## config.mk

```make
export PLATFORM = ihp-sg13g2
export DESIGN_NAME = btn_conditioner
export DESIGN_NICKNAME = d
export VERILOG_FILES = /design/src/rtl/btn_cond_pkg.sv /design/src/rtl/btn_sync.sv /design/src/rtl/btn_conditioner.sv
export SDC_FILE = /design/constraint.sdc
export NUM_CORES = 1
export LEC_CHECK = 0
export BUFFER_PORTS_ARGS = -buffer_cell sg13g2_buf_2
export CAP_MARGIN = 40
export CORE_UTILIZATION = 39
export CTS_CLUSTER_DIAMETER = 60
export DETAILED_ROUTE_END_ITERATION = 10
export PLACE_DENSITY_LB_ADDON = 0.25
export SYNTH_ARGS = -nofsm -noshare
export SYNTH_HDL_FRONTEND = slang
export SYNTH_SLANG_ARGS = --single-unit
```

## constraint.sdc

```tcl
create_clock -name clock -period 3 [get_ports clock]
set_input_delay 0.6 -clock clock [delete_from_list [all_inputs] [get_ports clock]]
set_output_delay 0.6 -clock clock [all_outputs]
set_load 0.01 [all_outputs]
```

## src/rtl/btn_cond_pkg.sv

```systemverilog
// Shared types and defaults for the push-button conditioner.
// Consumed by btn_conditioner; the long-press feature is gated by BTN_COND_LONG_PRESS_EN.
package btn_cond_pkg;

  typedef enum logic [1:0] {
    IDLE         = 2'd0,
    PRESS_WAIT   = 2'd1,
    PRESSED      = 2'd2,
    RELEASE_WAIT = 2'd3
  } btn_state_e;

  localparam int BTN_TICK_CYCLES_DEFAULT    = 2000;
  localparam int BTN_DEBOUNCE_TICKS_DEFAULT = 10;
  localparam int BTN_LONG_TICKS_DEFAULT     = 500;

  // Counter width that never collapses to zero bits for degenerate parameters.
  function automatic int cnt_width(input int n);
    return (n > 1) ? $clog2(n) : 1;
  endfunction

endpackage

```

## src/rtl/btn_sync.sv

```systemverilog
// Two-flop synchroniser with synchronous active-high reset.
// Generic width so the same block serves every asynchronous pad input.
module btn_sync #(
  parameter int WIDTH = 1
) (
  input  logic             clock,
  input  logic             reset,
  input  logic [WIDTH-1:0] d_i,
  output logic [WIDTH-1:0] q_o
);

  logic [WIDTH-1:0] meta_q;
  logic [WIDTH-1:0] sync_q;

  always_ff @(posedge clock) begin
    // NOTE: non-blocking assignments make both stages sample pre-edge values, giving a real 2-flop chain.
    if (reset) begin
      meta_q <= '0;
      sync_q <= '0;
    end else begin
      meta_q <= d_i;
      sync_q <= meta_q;
    end
  end

  assign q_o = sync_q;

endmodule

```

## src/rtl/btn_conditioner.sv

```systemverilog
// Push-button front end: synchronise, debounce on a slow tick, emit level plus press/release/long-press pulses.
// Optional feature macro: BTN_COND_LONG_PRESS_EN (hold counter and long_press_o); undefined ties long_press_o to 0.
module btn_conditioner
  import btn_cond_pkg::*;
#(
  parameter int TICK_CYCLES    = BTN_TICK_CYCLES_DEFAULT,
  parameter int DEBOUNCE_TICKS = BTN_DEBOUNCE_TICKS_DEFAULT,
  parameter int LONG_TICKS     = BTN_LONG_TICKS_DEFAULT
) (
  input  logic clock,
  input  logic reset,
  input  logic btn_raw_i,
  output logic btn_o,
  output logic press_o,
  output logic release_o,
  output logic long_press_o
);

  localparam int TickW = cnt_width(TICK_CYCLES);
  localparam int DebW  = cnt_width(DEBOUNCE_TICKS + 1);

  logic s;

  btn_sync #(
    .WIDTH (1)
  ) u_sync (
    .clock (clock),
    .reset (reset),
    .d_i   (btn_raw_i),
    .q_o   (s)
  );

  // Free-running tick generator.
  logic [TickW-1:0] tick_cnt_q, tick_cnt_d;
  logic             tick;

  always_comb begin
    tick       = (tick_cnt_q == TickW'(TICK_CYCLES - 1));
    tick_cnt_d = tick ? '0 : tick_cnt_q + TickW'(1);
  end

  btn_state_e       state_q, state_d;
  logic [DebW-1:0]  deb_q, deb_d;
  logic [DebW-1:0]  deb_inc;
  logic             btn_q, btn_d;
  logic             press_q, press_d;
  logic             release_q, release_d;

  always_comb begin
    // NOTE: every output of this block gets a default first, so no path can infer a latch.
    state_d = state_q;
    deb_d   = deb_q;
    deb_inc = deb_q + DebW'(1);
    case (state_q)
      IDLE: begin
        if (s) begin
          state_d = PRESS_WAIT;
          deb_d   = '0;
        end
      end
      PRESS_WAIT: begin
        if (!s) begin
          state_d = IDLE;
        end else if (tick) begin
          deb_d = deb_inc;
          if (deb_inc == DebW'(DEBOUNCE_TICKS)) state_d = PRESSED;
        end
      end
      PRESSED: begin
        if (!s) begin
          state_d = RELEASE_WAIT;
          deb_d   = '0;
        end
      end
      RELEASE_WAIT: begin
        if (s) begin
          state_d = PRESSED;
        end else if (tick) begin
          deb_d = deb_inc;
          if (deb_inc == DebW'(DEBOUNCE_TICKS)) state_d = IDLE;
        end
      end
      default: state_d = IDLE;
    endcase

    btn_d     = (state_d == PRESSED) || (state_d == RELEASE_WAIT);
    press_d   = (state_q == PRESS_WAIT) && (state_d == PRESSED);
    release_d = (state_q == RELEASE_WAIT) && (state_d == IDLE);
  end

  always_ff @(posedge clock) begin
    if (reset) begin
      tick_cnt_q <= '0;
      state_q    <= IDLE;
      deb_q      <= '0;
      btn_q      <= 1'b0;
      press_q    <= 1'b0;
      release_q  <= 1'b0;
    end else begin
      tick_cnt_q <= tick_cnt_d;
      state_q    <= state_d;
      deb_q      <= deb_d;
      btn_q      <= btn_d;
      press_q    <= press_d;
      release_q  <= release_d;
    end
  end

  assign btn_o     = btn_q;
  assign press_o   = press_q;
  assign release_o = release_q;

`ifdef BTN_COND_LONG_PRESS_EN
  localparam int HoldW = cnt_width(LONG_TICKS + 1);

  logic [HoldW-1:0] hold_q, hold_d;
  logic             long_q, long_d;
  logic             held;

  // Counting is suppressed on the tick that lands in IDLE, so long_press never shares a cycle with release.
  always_comb begin
    held   = (state_q == PRESSED) || (state_q == RELEASE_WAIT);
    hold_d = hold_q;
    if (state_d == IDLE) begin
      hold_d = '0;
    end else if (tick && held && (hold_q != HoldW'(LONG_TICKS))) begin
      hold_d = hold_q + HoldW'(1);
    end
    long_d = (hold_d == HoldW'(LONG_TICKS)) && (hold_q != HoldW'(LONG_TICKS));
  end

  always_ff @(posedge clock) begin
    if (reset) begin
      hold_q <= '0;
      long_q <= 1'b0;
    end else begin
      hold_q <= hold_d;
      long_q <= long_d;
    end
  end

  assign long_press_o = long_q;
`else
  logic long_ticks_unused;
  assign long_ticks_unused = (LONG_TICKS != 0);
  assign long_press_o      = 1'b0;
`endif

endmodule
```

; ---- Word level (Yosys, flattened, before mapping)
; Index checks and enable logic that the tools add are counted.
[word_totals]
register_bits = 22
input_bits = 3
out_inout_bits = 4
elab_cells = 43
[classes]
n_addsub = 2
n_eq_ne = 11
n_mux = 15
n_reduce_logical = 7
[ops]
columns = operator, count
row1 = $mux 4, 5
row2 = $mux 2, 8
row3 = $pmux 4 s4, 1
row4 = $add 11x1->11 const B, 1
row5 = $eq 11x11->1 const B, 1
row6 = $eq 2x2->1 const B, 4
row7 = $pmux 2 s4, 1
row8 = $add 4x1->4 const B, 1
row9 = $eq 4x4->1 const B, 1
row10 = $logic_not 2->1, 2
row11 = $ne 2x1->1 const B, 2
row12 = $ne 2x2->1 const B, 2
row13 = $reduce_and 4->1, 1
row14 = $eq 2x1->1 const B, 1
row15 = $logic_and 1x1->1, 2
row16 = $reduce_or 2->1, 1
row17 = $logic_or 1x1->1, 1

; ---- Logic depth before layout (Yosys ltp)
; Gate-level depths: netlist (run 1).
[logic_depth]
word_depth = 8
ltp_mapped = 5
depth_no_buf = 5

; ---- Modules after synthesis
; Synthesis (run 1) repeated with hierarchy kept, for this count alone.
[hier_totals]
hier_cells = 106
hier_area_um2 = 1845.2
[modules_own_cells]
columns = module, instances, cells_per_inst, area_per_inst_um2, seq_area_each_um2
row1 = btn_conditioner, 1, 101, 1721.8, 930.8
row2 = btn_sync, 1, 5, 123.4, 98.0

; ---- Worst setup path after synthesis (run 1)
; Ideal clock, no wire load.
[synth_path]
path_kind = flip-flop to flip-flop
startpoint = register tick_cnt_q[0]
endpoint = register state_q[1]
setup_time_ns = 0.123
arrival_ns = 0.930
t_required_ns = 2.877
slack_ns = 1.947
stages_incl_launch_ff = 6
n_path_buf = 0
period_less_slack_ns = 1.053
cell_sequence = dfrbpq_1 -> nand4_1 -> nor2_2 -> nand4_1 -> mux2_1 -> nor2_2
[synth_via]
elab_chain_cells = 4
word_cells_on_any_way = 6
classes_between = eq/ne (1) / mux (5)
[synth_lines]
columns = element, line
row1 = start: declaration, btn_conditioner.sv:34  ; logic [TickW-1:0] tick_cnt_q, tick_cnt_d;
row2 = start signal: assignment, btn_conditioner.sv:100  ; tick_cnt_q <= tick_cnt_d;
row3 = $eq 11x11->1 *, btn_conditioner.sv:38  ; tick = (tick_cnt_q == TickW'(TICK_CYCLES - 1));
row4 = "$mux 2, on equally long branches", "btn_conditioner.sv:78, btn_conditioner.sv:64"
row5 = "$mux 2, on equally long branches", "btn_conditioner.sv:76, btn_conditioner.sv:62"
row6 = $pmux 2 s4 *, btn_conditioner.sv:54  ; case (state_q)
row7 = end signal: assignment, btn_conditioner.sv:101  ; state_q <= state_d;
row8 = end: declaration, btn_conditioner.sv:42  ; btn_state_e state_q, state_d;
; Every way passes the cells marked *; elsewhere a longest branch is shown, timed or not.
; A chain may end at the register's enable or synchronous reset.

; ---- Worst setup path after layout (run 1)
; Same ends and word-level chain as after synthesis.

==> flow_results.org, run 1 <==
** Status
- Run status :: finished, final reports clean

** Global routing
- Number of antenna violations at the first check in global routing :: 0
- Entering global routing, the biggest net connects 9 pins.
- Global-route wire length before repair :: 3880 um
- Overflow left after global routing :: 0
- Global routing used 3.53% of the available tracks across all layers.
- The via count of the first global-routing pass is 659.

** STA
- Worst Clk Skew :: 0.00786 ns
- The number of slew-limit violations in the final report was 0.
- On the final layout, the worst hold slack is 0.268 ns.
- For the pin with the worst max-slew slack, the measured transition is 0.218 ns.
- Count of endpoints failing setup in the final report :: 0
- The routed design could run at a clock period as short as 1.24 ns.
- Post-route setup TNS :: 0 ns
- The number of hold violations in the final report came to 0.
- Headroom to the max-slew limit came out at 91.3%.
- Final worst-path cycle share :: 41.3%
- Maximum clock rate :: 807 MHz
- The max-fanout violation count came to 0.
- Setup repair after global routing left no endpoint under its margin.

** Clocking
- Count of cells resized by post-cts repair :: 0
- Number of buffers created by CTS :: 5
- For the worst-skew pair, the clock arrives at the later sink with an insertion delay of 0.20 ns.
- CTS tree :: done
- Number of buffers inserted to repair setup after CTS :: 0
- Largest buffer count on any clock path :: 2
- Clock tree synthesis selected as its root buffer the cell sg13g2_buf_2.
- Cts hold-fix bufs :: 0
- CTS built an H-tree with a depth of 2.
- Clk slew on worst S/H paths :: 0.06 ns
- # clock sinks :: 21

** Worst hold path
- Path type of the worst min-delay path :: register to register

** Power and ir drop
- Dividing total power by cell area gives a power density of 238 nW/um2.
- LEAKAGE :: 146 nW
- Largest vdd supply drop :: 1000 uV

** Routing
- Antenna Nets Post-Route :: 0
- The first detailed-routing pass ran for 4 iterations.
- After detailed routing, the number of vias per cell comes to 5.19.
- The routed design uses 878 um of Metal3 wire.
- Metal4 wirelength from detailed routing :: 56 um
- In this run, the number of DRC markers left after iteration 0 of detailed routing was 83.
- The final layout contains routed wiring with a total length of 2380 um.
- Detailed routing inserted a total of 696 vias.
- Highest layer used for signal routing :: Metal4
- DRC violation count after routing :: 0
- Dividing the detail-routed wire length by the instance count gives 17.8 um.
- For this block, wires on Metal2 add up to 1450 um.

** Yosys
- Dominant cells by area after synthesis :: sg13g2_dfrbpq_1, sg13g2_nor2_1, sg13g2_xor2_1
- Post-Synthesis Cells :: 102
- Sequential elements use 56.4% of the synthesized area.
- Counting flops and latches in the post-synthesis netlist gives 21.
- Most instantiated library cell after synthesis :: sg13g2_dfrbpq_1
- Synthesis warning total :: 1
- Each instance of the synthesized netlist takes up on average 17.9 um2.
- Most instantiated flip-flop cell in the synthesis netlist :: sg13g2_dfrbpq_1
- Area of the mapped netlist :: 1830 um2
- Portion of synthesized cell area occupied by the leading cell type :: 56.4%
- Post-synth top area cell :: sg13g2_dfrbpq_1
- Synthesis instantiated 24 different standard cells from the library.
- The commonest cells after synthesis are sg13g2_dfrbpq_1, sg13g2_nor2_1, sg13g2_nand2_1.

** Layout
- Relative to the synthesized area, the layout overhead comes to 13.4%.
- Final design utilization :: 47.6%
- Final-stage net count :: 136
- In the final layout, the share of cells above drive strength 1 is 9.70%.
- The repair_antennas step left the layout with diodes totalling 0.

** Critical path
- Crit Path Class :: register to register
- The largest single stage delay on the critical path is 0.25 ns.
- Critical-path cell list :: nand4_1 > nor2_2 > nand4_1 > mux2_1 > nor2_2
- At the worst endpoint, the arrival time is 1.33 ns.
- Crit path buf inv count :: 0
- Slowest stage cell on the critical path :: sg13g2_dfrbpq_1
- Of all nets on the critical path, the largest fanout is 6.
- The worst setup path is launched from a register.
- For the worst setup path, the data required time is 3.09 ns.
- STA classifies the critical path endpoint as a register.
- Grouping stages by cell kind, the critical path spends the most delay in simple AND/OR/NAND/NOR gates.

** Floorplanning
- Chip width :: 103 um
- CORE AREA :: 4350 um2
- 7 I/O pins were placed.
- Once the floorplan was initialized, standard cells occupied 42.0% of the core.
- Area of the die :: 10,700 um2
- Height of the die :: 103 um
- Well tap count :: 0
- Number of core rows :: 17

** Flow run
- The tool flagged a number of max-cap violations equal to 0.

** Place
- At the end of routability-driven placement, the weighted congestion stood at 0.455.
- Number of input and output port buffers inserted :: 5
- The HPWL after detailed placement is 1730 um.
[layer usage]
| layer | track usage (%) | up-vias |
|---|---|---|
| Metal5 | 0 | - |
| Metal4 | 0.137 | 0 |
| Metal3 | 4.92 | 10 |
| Metal2 | 9.74 | 290 |
| Metal1 | - | 396 |
[sequential cells by signal, indices dropped and copies added (netlist names)]
| name | count |
|---|---|
| deb_q | 4 |
| press_o | 1 |
| release_o | 1 |
| state_q | 2 |
| tick_cnt_q | 11 |
| u_sync.meta_q | 1 |
| u_sync.q_o | 1 |
[where the power goes]
| group | switching, W | internal [W] |
|---|---|---|
| registers | 0.00000312 | 0.000381 |
| clock network | 0.0000616 | 0.0000363 |
| logic | 0.00000770 | 0.00000387 |
[through the flow]
step	worst slack, ns	area [um2]	total power, W	instances
2_1_floorplan	1.95	1970	0.000399	122
3_3_place_gp	1.80	2010	0.000402	126
3_5_place_dp	1.78	2010	0.000402	126
4_1_cts	1.75	2070	0.000497	134
5_1_grt	1.66	2070	0.000512	134
6_report	1.76	2070	0.000494	134
[cell usage in the layout (no fill, tap or decap), drive strengths merged]
cell / instances
mux2: 4
xnor2: 5
a21oi: 5
or3: 1
and4: 1
nor2: 15
inv: 9
nand2: 10
o21ai: 1
and2: 1
tielo: 1
tiehi: 21
nand4: 6
dfrbpq: 21
buf: 11
nand3: 4
xor2: 6
nand2b: 3
or2: 2
nor4: 3
nor3: 2
nor2b: 2
[cells by family (layout without fill, tap and decap cells)]
logic type,Yosys count,count (layout),share of synthesized area (%)
xor gates and xnor gates,11,11,8.75
other,2,22,0.795
buffers and inverters,8,20,2.58
DFF,21,21,56.4
and+or+nand+nor,50,50,24.6
muxes,4,4,3.98
AOI/OAI and AO/OA,6,6,2.98
[final timing paths]
path | slack [ns] | end | start | cells after the start
worst max register to register | 1.76 | state_q[1]$_SDFF_PP0_ | tick_cnt_q[0]$_SDFF_PP0_ | 5
worst min register to register | 0.27 | u_sync.q_o$_SDFF_PP0_ | u_sync.meta_q$_SDFF_PP0_ | 1
worst min-delay path | 0.27 | u_sync.q_o$_SDFF_PP0_ | u_sync.meta_q$_SDFF_PP0_ | 1
worst max-delay path | 1.76 | state_q[1]$_SDFF_PP0_ | tick_cnt_q[0]$_SDFF_PP0_ | 5
[final cells by class]
cell class | instances | area (um2)
Sequential cell | 21 | 1030
Clock buffer | 5 | 45.4
Inverter | 6 | 32.7
Timing Repair Buffer | 6 | 52.6
Clock inverter | 3 | 16.3
Tie cell | 22 | 160
Multi-Input combinational cell | 71 | 735
Fill cell | 271 | 2280
Power figures use the tool's default switching activity.
==> run 2, diff against run 1 <==
--- a/config.mk
+++ b/config.mk
@@ -5,6 +5,7 @@
 export SDC_FILE = /design/constraint.sdc
 export NUM_CORES = 1
 export LEC_CHECK = 0
+export ABC_AREA = 1
 export BUFFER_PORTS_ARGS = -buffer_cell sg13g2_buf_2
 export CAP_MARGIN = 40
 export CORE_UTILIZATION = 39
==> constraint.sdc (replaced) <==
create_clock -name clock -period 1.05 [get_ports clock]
set_input_delay 0.21 -clock clock [delete_from_list [all_inputs] [get_ports clock]]
set_output_delay 0.21 -clock clock [all_outputs]
set_load 0.01 [all_outputs]
==> flow_results.org, run 2 <==
** Layout
- Final-stage net count :: 167 (+23%)
- The final-layout fill cell count was 300 (+11%).
- Registers with the highest flip-flop counts :: tick_cnt_q: 11 flops, deb_q: 4 flops, state_q: 2 flops
- The area of the multi-input gates is 791 um2 (+7.7%).
- Leaving out fill and tap cells, the most frequent cells in the layout are sg13g2_nand2_1, sg13g2_tiehi, sg13g2_inv_1.
- Most common cell after layout, fill and taps aside :: sg13g2_nand2_1
- The number of diodes added for antenna fixing came to 0 (unchanged).
- The final cell count without fillers was 165 (+23%).
- Number of flip-flops under the largest register name :: 11 (unchanged)
- The layout cell share with drive strength beyond 1 came to 19.4% (+9.7 points).
- Ranked by flip-flop count, first place goes to tick_cnt_q.
- Synth-to-layout area growth :: 17.3%
- Final non-filler cell area :: 2230 um2 (+7.7%)
- The flip-flop and latch area is 1040 um2 (+0.88%).

** Yosys
- Sequential-to-total area share from yosys stat :: 54.1% (-2.3 points)
- Post-synth top area cell :: sg13g2_dfrbpq_1
- For this run, the leading register cell type out of synthesis is sg13g2_dfrbpq_1.
- Synthesis warning total :: 1 (unchanged)
- The count of cell types in the netlist came to 20 (-17%).
- FF+latch count, synth :: 21 (unchanged)
- The fraction of post-synthesis cell area in the top cell type by area came to 54.1% (-2.3 points).
- Most instantiated library cell after synthesis :: sg13g2_nand2_1
- Area of the mapped netlist :: 1900 um2 (+4.2%)
- The cell count after synthesis was 126 (+24%).
- Cell types with the highest counts after synthesis :: sg13g2_nand2_1, sg13g2_dfrbpq_1, sg13g2_nor2_1, sg13g2_inv_1, sg13g2_nand3_1
- Avg Inst Size Synth :: 15.1 um2 (-16%)
- By area the synthesized netlist is led by sg13g2_dfrbpq_1, sg13g2_nand2_1, sg13g2_nor2_1.

** Critical path
- The worst endpoint data arrival time is 1.06 ns (-0.27 ns).
- The path length in cells of the critical path came to 8 (+3).
- The register-to-register setup slack came to 0.08 ns (-1.68 ns).
- Reg-to-reg startpoint :: tick_cnt_q[0]$_SDFF_PP0_
- Walking the worst path, the cells encountered are nand2_2 > nor2_2 > nand2_2 > nor2_2 > nor2b_1 > nor3_1 > nor2_1 > nor2_1.
- The critical path buffer and inverter count is 0 (unchanged).
- Tracing the worst setup path back leads to its startpoint at tick_cnt_q[0]$_SDFF_PP0_.
- Type of destination of the critical path :: register
- Kind of launch point of the worst setup path :: register
- The count of cells along the worst register-to-register path was 8 (+3).
- The kind of cell with the highest combined delay along the critical path is simple AND/OR/NAND/NOR gates.
- The endpoint identified for the worst register-to-register timing path is deb_q[2]$_SDFFE_PP0P_.
- Slowest stage cell on the critical path :: sg13g2_dfrbpq_2
- Crit-path max FO :: 3 (-3)
- The worst setup path is of the register to register kind.
- The critical path required time was 1.14 ns (-1.95 ns).
- The biggest cell delay along the critical path is 0.21 ns (-0.04 ns).
- Following the worst setup path forward leads to its endpoint at deb_q[2]$_SDFFE_PP0P_.

** Clocking
- CTS tree :: done
- The root buffer cell chosen for the clock tree is sg13g2_buf_2.
- The number of buffers added by the clock tree synthesis step was 5 (unchanged).
- The deepest clock path buffer count came to 2 (unchanged).
- CTS HTree Levels :: 2 (unchanged)
- Clock latency reported for the late side of the worst-skew pair :: 0.20 ns (about the same)
- Clk slew on worst S/H paths :: 0.07 ns (about the same)
- # clock sinks :: 21 (unchanged)
- Cts hold-fix bufs :: 0 (unchanged)

** Global routing
- The largest net degree at the start of global routing is 9 (unchanged).
- Overall global routing resource usage :: 3.98% (+0.45 points)
- Number of global-route vias before repair :: 835 (+27%)
- Number of antenna violations at the first check in global routing :: 0 (unchanged)
- The wire length of the first global-routing pass is 4600 um (+19%).
- Overflow left after global routing :: 0 (unchanged)

** STA
- Number of max-fanout violations in the final report :: 0 (unchanged)
- Setup repair after global routing could not meet its margin everywhere.
- Final worst-path cycle share :: 92.6% (+51 points)
- Final period demand of the worst path :: 0.973 ns (-0.267 ns)
- The number of hold violations in the final report was 0 (unchanged).
- Total count of max-transition violations in the final report :: 0 (unchanged)
- The maximum operating frequency came to 1030 MHz (+27%).
- The number of failing setup endpoints in the final timing report came to 0 (unchanged).
- Minimum setup slack in the final design :: 0.0773 ns (-1.68 ns)
- Worst Clk Skew :: 0.00550 ns (-0.00236 ns)
- Slew at the pin closest to its max-slew limit :: 0.152 ns (-0.0666 ns)
- The final worst hold slack came to 0.156 ns (-0.112 ns).
- Headroom to the max-slew limit :: 93.9% (+2.7 points)

** Place
- Post-place setup slack :: 0.0205 ns (-1.76 ns)
- The placed standard-cell area is 2100 um2 (+4.5%).
- Sum of net half-perimeters after detailed placement :: 2040 um (+18%)
- Number of input and output port buffers inserted :: 5 (unchanged)
- RD Place Congestion :: 0.471 (+3.6%)
- Dpl cells :: 152 (+21%)

** Power and ir drop
- Power per standard cell area :: 638 nW/um2 (+170%)
- The overall power is 0.00142 W (+190%).
- Largest vdd supply drop :: 3420 uV (+240%)
- The static leakage came to 155 nW (+6.2%).

** Floorplanning
- Number of core rows :: 18 (+1)
- The starting density of the core is 40.4% (-1.5 points).
- The number of top-level design ports is 7 (unchanged).
- Well tap count :: 0 (unchanged)
- Chip width :: 105 um (+1.4%)
- The die area is 11,000 um2 (+2.8%).
- Height of the die :: 105 um (+1.4%)
- The area of the core was 4700 um2 (+8.1%).

** Routing
- The DRC violation count after routing is 0 (unchanged).
- Total wirelength of the detailed-routed design :: 2710 um (+14%)
- Detailed Route Iter0 Violations :: 45 (-46%)
- Number of iterations in the first detailed-routing pass :: 4 (unchanged)
- Detailed-route via count :: 841 (+21%)
- The remaining antenna violation count after routing was 0 (unchanged).
- The average via count per standard cell was 5.10 (-1.9%).
- Wire length per cell after detailed routing :: 16.4 um (-7.6%)

** Status
- The run finished with clean final reports.

** Flow run
- The count of max-cap constraint violations was 0 (unchanged).

** Worst hold path
- Path type of the worst min-delay path :: input pin to register
-- run 2: changes by cell type after synthesis, sizes merged, moves of 6 or more --
cell / before / now
inv: 6 / 15
nand2: 10 / 29
nor3: 2 / 10
xor2: 6 / 0
-- run 2: worst register-to-register path, stage by stage, from the launching register on --
cell and delay (ns):
sg13g2_dfrbpq_2 0.21, sg13g2_nand2_2 0.08, sg13g2_nor2_2 0.09, sg13g2_nand2_2 0.09, sg13g2_nor2_2 0.10, sg13g2_nor2b_1 0.06
sg13g2_nor3_1 0.12, sg13g2_nor2_1 0.06, sg13g2_nor2_1 0.05
-- run 2: layer usage --
metal   track usage (%)  vias to the layer above  wire [um]
Metal1                -                      472          -
Metal2             10.9                      357       1580
Metal3             5.71                       12       1100
Metal4                0                        0         38
Metal5                0                        -          0
-- run 2: power breakdown --
| part | internal [W] | switching (W) |
|---|---|---|
| registers | 0.00109 | 0.00000621 |
| logic | 0.0000143 | 0.0000305 |
| clock network | 0.000104 | 0.000178 |
-- run 2: cell type report --
cell class / instances / area share [%]
sequential: 21 / 46.5
inverter: 15 / 3.66
multi-input combinational: 87 / 35.5
timing repair buffer: 12 / 4.39
clock buffer: 5 / 2.03
tie: 22 / 7.16
clock inverter: 3 / 0.732
-- run 2: repair_timing --
item                                    in CTS  in global routing
resized for setup                            1                 10
endpoints found under the setup margin       2                  7
setup buffers                                0                  5
pin swaps                                    0                  4
-- run 2: through the flow --
stage / utilization (%) / TNS (ns)
2_1_floorplan: - / 0
3_3_place_gp: 44.6 / 0
3_5_place_dp: 44.6 / 0
4_1_cts: 46.0 / 0
5_1_grt: 47.4 / -0.0346
6_report: 47.4 / 0
-- run 2: cell families after synthesis --
family,share of synthesized area (%)
and+or+nand+nor,35.6
DFF,54.1
buffers and inverters,4.68
AOI/OAI and AO/OA,3.34
xor gates and xnor gates,1.53
other,0.763
-- run 2: worst min path at each step --
stage	slack (ns)	start	to	depth (start not counted)
after floorplan	0.24	u_sync.meta_q$_SDFF_PP0_	u_sync.q_o$_SDFF_PP0_	1
after global placement	0.25	u_sync.meta_q$_SDFF_PP0_	u_sync.q_o$_SDFF_PP0_	1
after detailed placement	0.26	u_sync.meta_q$_SDFF_PP0_	u_sync.q_o$_SDFF_PP0_	1
after CTS	0.16	btn_raw_i	u_sync.meta_q$_SDFF_PP0_	2
after global routing	0.13	btn_raw_i	u_sync.meta_q$_SDFF_PP0_	2
final	0.16	btn_raw_i	u_sync.meta_q$_SDFF_PP0_	2
==> run 3, diff against run 2 <==
==> constraint.sdc (replaced) <==
create_clock -name clock -period 1 [get_ports clock]
set_input_delay 0.2 -clock clock [delete_from_list [all_inputs] [get_ports clock]]
set_output_delay 0.2 -clock clock [all_outputs]
set_load 0.01 [all_outputs]
==> flow_results.org, run 3 (synthesis results as in run 2) <==
** Floorplanning
- The overall die width is 105 um (unchanged).
- The number of top-level design ports came to 7 (unchanged).
- Number of core rows :: 18 (unchanged)
- Area of the die :: 11,000 um2 (unchanged)
- The number of tapcells came to 0 (unchanged).
- The starting density of the core is 40.4% (unchanged).
- Height of the die :: 105 um (unchanged)
- The area of the core is 4700 um2 (unchanged).

** Global routing
- The all-layer global routing usage was 4.08% (+0.096 points).
- The wire length of the first global-routing pass was 4810 um (+4.5%).
- Overflow left after global routing :: 0 (unchanged)
- Pin count of the biggest net entering global routing :: 9 (unchanged)
- The number of antenna violations at the first check in global routing is 0 (unchanged).
- Number of global-route vias before repair :: 842 (+0.84%)

** Power and ir drop
- Clock group share of total power :: 20.0% (+0.2 points)
- The static leakage came to 149 nW (-3.5%).
- Power Internal :: 0.00127 W (+5.0%)
- Net switching power :: 0.000230 W (+7.0%)
- Sequential share of power :: 76.8% (-0.2 points)
- The logic gate share of total power is 3.2% (about the same).
- Switching power share of the total :: 15.4% (+0.23 points)
- The power density normalized to cell area is 643 nW/um2 (+0.81%).
- The maximum vdd drop was 5020 uV (+47%).

** Critical path
- The critical path buffer and inverter count came to 1 (+1).
- Crit Path Class :: register to register
- Type of destination of the critical path :: register
- Cell occurring most often along the worst timing path :: sg13g2_nand2_2
- Largest stage delay on the critical path :: 0.21 ns (about the same)
- Crit-path max FO :: 4 (+1)
- Slowest stage cell on the critical path :: sg13g2_dfrbpq_2
- Broken down by cell family, the worst path's largest delay share belongs to simple AND/OR/NAND/NOR gates.
- The worst setup path is launched from a register.
- The critical path required time is 1.09 ns (-0.05 ns).
- Arrival time at the worst endpoint :: 1.09 ns (+0.03 ns)
- Critical-path cell list :: nand2_2 > nor3_2 > nand2_2 > nor2_2 > buf_1 > nand3_1 > nand2_1 > a21oi_2

** STA
- The maximum operating frequency was 1000 MHz (-2.6%).
- Minimum setup slack in the final design :: 0.00147 ns (-0.0758 ns)
- Number of max-fanout violations in the final report :: 0 (unchanged)
- Slew at the pin closest to its max-slew limit :: 0.159 ns (+0.00735 ns)
- Number of endpoints with negative hold slack in the final report :: 0 (unchanged)
- Setup repair after global routing could not meet its margin everywhere.
- Final period demand of the worst path :: 0.999 ns (+0.0258 ns)
- Count of endpoints failing setup in the final report :: 0 (unchanged)
- Post-route setup TNS :: 0 ns (unchanged)
- The number of slew-limit violations in the final report came to 0 (unchanged).
- The final clock skew came to 0.00653 ns (+0.00103 ns).
- Worst hold slack :: 0.148 ns (-0.00858 ns)
- Final worst-path cycle share :: 99.9% (+7.2 points)
- Headroom to the max-slew limit :: 93.7% (-0.29 points)

** Place
- Number of input and output port buffers inserted :: 5 (unchanged)
- The final weighted congestion of routability-driven global placement came to 0.462 (-1.9%).
- The placed wire-length estimate came to 2140 um (+4.8%).
- Post-place setup slack :: 0.0124 ns (-0.00811 ns)
- Dpl cells :: 155 (+2.0%)

** Clocking
- The deepest clock path buffer count came to 2 (unchanged).
- The number of levels in the clock H-tree was 2 (unchanged).
- # clock sinks :: 21 (unchanged)
- The cell sitting at the root of the clock tree is a sg13g2_buf_2.
- Clock latency reported for the late side of the worst-skew pair :: 0.20 ns (about the same)
- Number of buffers created by CTS :: 5 (unchanged)
- The clock-pin slew of the registers on the worst-case setup and hold paths was 0.07 ns (about the same).
- TritonCTS built the clock tree.

** Layout
- Synth-to-layout area growth :: 22.5%
- Ranked by flip-flop count, first place goes to tick_cnt_q.
- The largest registers in the layout are tick_cnt_q: 11 flops, deb_q: 4 flops, state_q: 2 flops.
- In the layout the commonest cells are sg13g2_nand2_1, sg13g2_tiehi, sg13g2_inv_1, sg13g2_buf_1.
- Final antenna diode count :: 0 (unchanged)
- Fill cell instance count of the final layout :: 308 (+2.7%)
- The area of the multi-input gates came to 800 um2 (+1.1%).
- Layout Cells excl Fill :: 177 (+7.3%)
- Number of flip-flops under the largest register name :: 11 (unchanged)
- Register area :: 1040 um2 (+0.35%)
- Final-stage net count :: 179 (+7.2%)
- The post-layout utilization of the core came to 49.5% (+2.1 points).
- The layout cell share with drive strength beyond 1 is 20.3% (+0.95 points).

** Routing
- The total detailed-routing wirelength was 2970 um (+9.6%).
- The DRC violation count after routing is 0 (unchanged).
- The remaining antenna violation count after routing is 0 (unchanged).
- The number of DRC markers in iteration 0 is 66 (+47%).
- Wire length per cell after detailed routing :: 16.8 um (+2.1%)
- Number of iterations in the first detailed-routing pass :: 4 (unchanged)
- Per-cell via count in the routed design :: 5.11 (+0.31%)
- The total via count in the routed design is 905 (+7.6%).

** Flow run
- The count of max-cap constraint violations was 0 (unchanged).

** Status
- The flow ran to the end, and the final reports show no timing, DRC or antenna violations.

** Worst hold path
- The tightest min-delay check is of the input pin to register type.
run 3: power groups by stage:
stage | Sequential [W] | Combinational [W] | Clock (W)
finish | 0.00115 | 0.0000480 | 0.000300
floorplan | 0.00117 | 0.0000349 | 0
detailed placement | 0.00117 | 0.0000453 | 0
global placement | 0.00117 | 0.0000441 | 0
global route | 0.00115 | 0.0000542 | 0.000350
CTS | 0.00115 | 0.0000455 | 0.000317
run 3: what timing repair did:
item,4_1_cts,5_1_grt
endpoints found under the setup margin,3,16
gates cloned,0,0
gates resized for setup,1,14
pin swaps,0,5
setup buffers,3,11
hold buffers,0,0
hold endpoints to repair,0,0
run 3: cell type report:
cell class                 count  share of cell area, %
clock buffer                   5                   1.95
sequential                    21                   44.7
clock inverter                 3                  0.701
multi-input combinational     87                   34.3
timing repair buffer          24                   7.94
tie                           22                   6.85
inverter                      15                   3.50
run 3: per-stage QoR:
stage          total power [W]  instance area (um2)
3_5_place_dp           0.00122                 2120
6_report               0.00150                 2330
3_3_place_gp           0.00121                 2120
2_1_floorplan          0.00120                 2050
5_1_grt                0.00155                 2330
4_1_cts                0.00151                 2210
run 3: per-layer routing:
layer	up-vias	wire, um	global-route usage, %
Metal5	-	0	0
Metal1	498	-	-
Metal3	18	1220	6.21
Metal4	0	63	0
Metal2	389	1690	10.7
run 3: path summary, 6_finish.rpt:
path                                  from                       end  slack (ns)  cells past startpoint
setup / recovery  tick_cnt_q[0]$_SDFF_PP0_  tick_cnt_q[8]$_SDFF_PP0_       0.001                      8
hold / removal                   btn_raw_i  u_sync.meta_q$_SDFF_PP0_        0.15                      2
setup reg to reg  tick_cnt_q[0]$_SDFF_PP0_  tick_cnt_q[8]$_SDFF_PP0_       0.001                      8
hold reg to reg   u_sync.meta_q$_SDFF_PP0_     u_sync.q_o$_SDFF_PP0_        0.27                      1
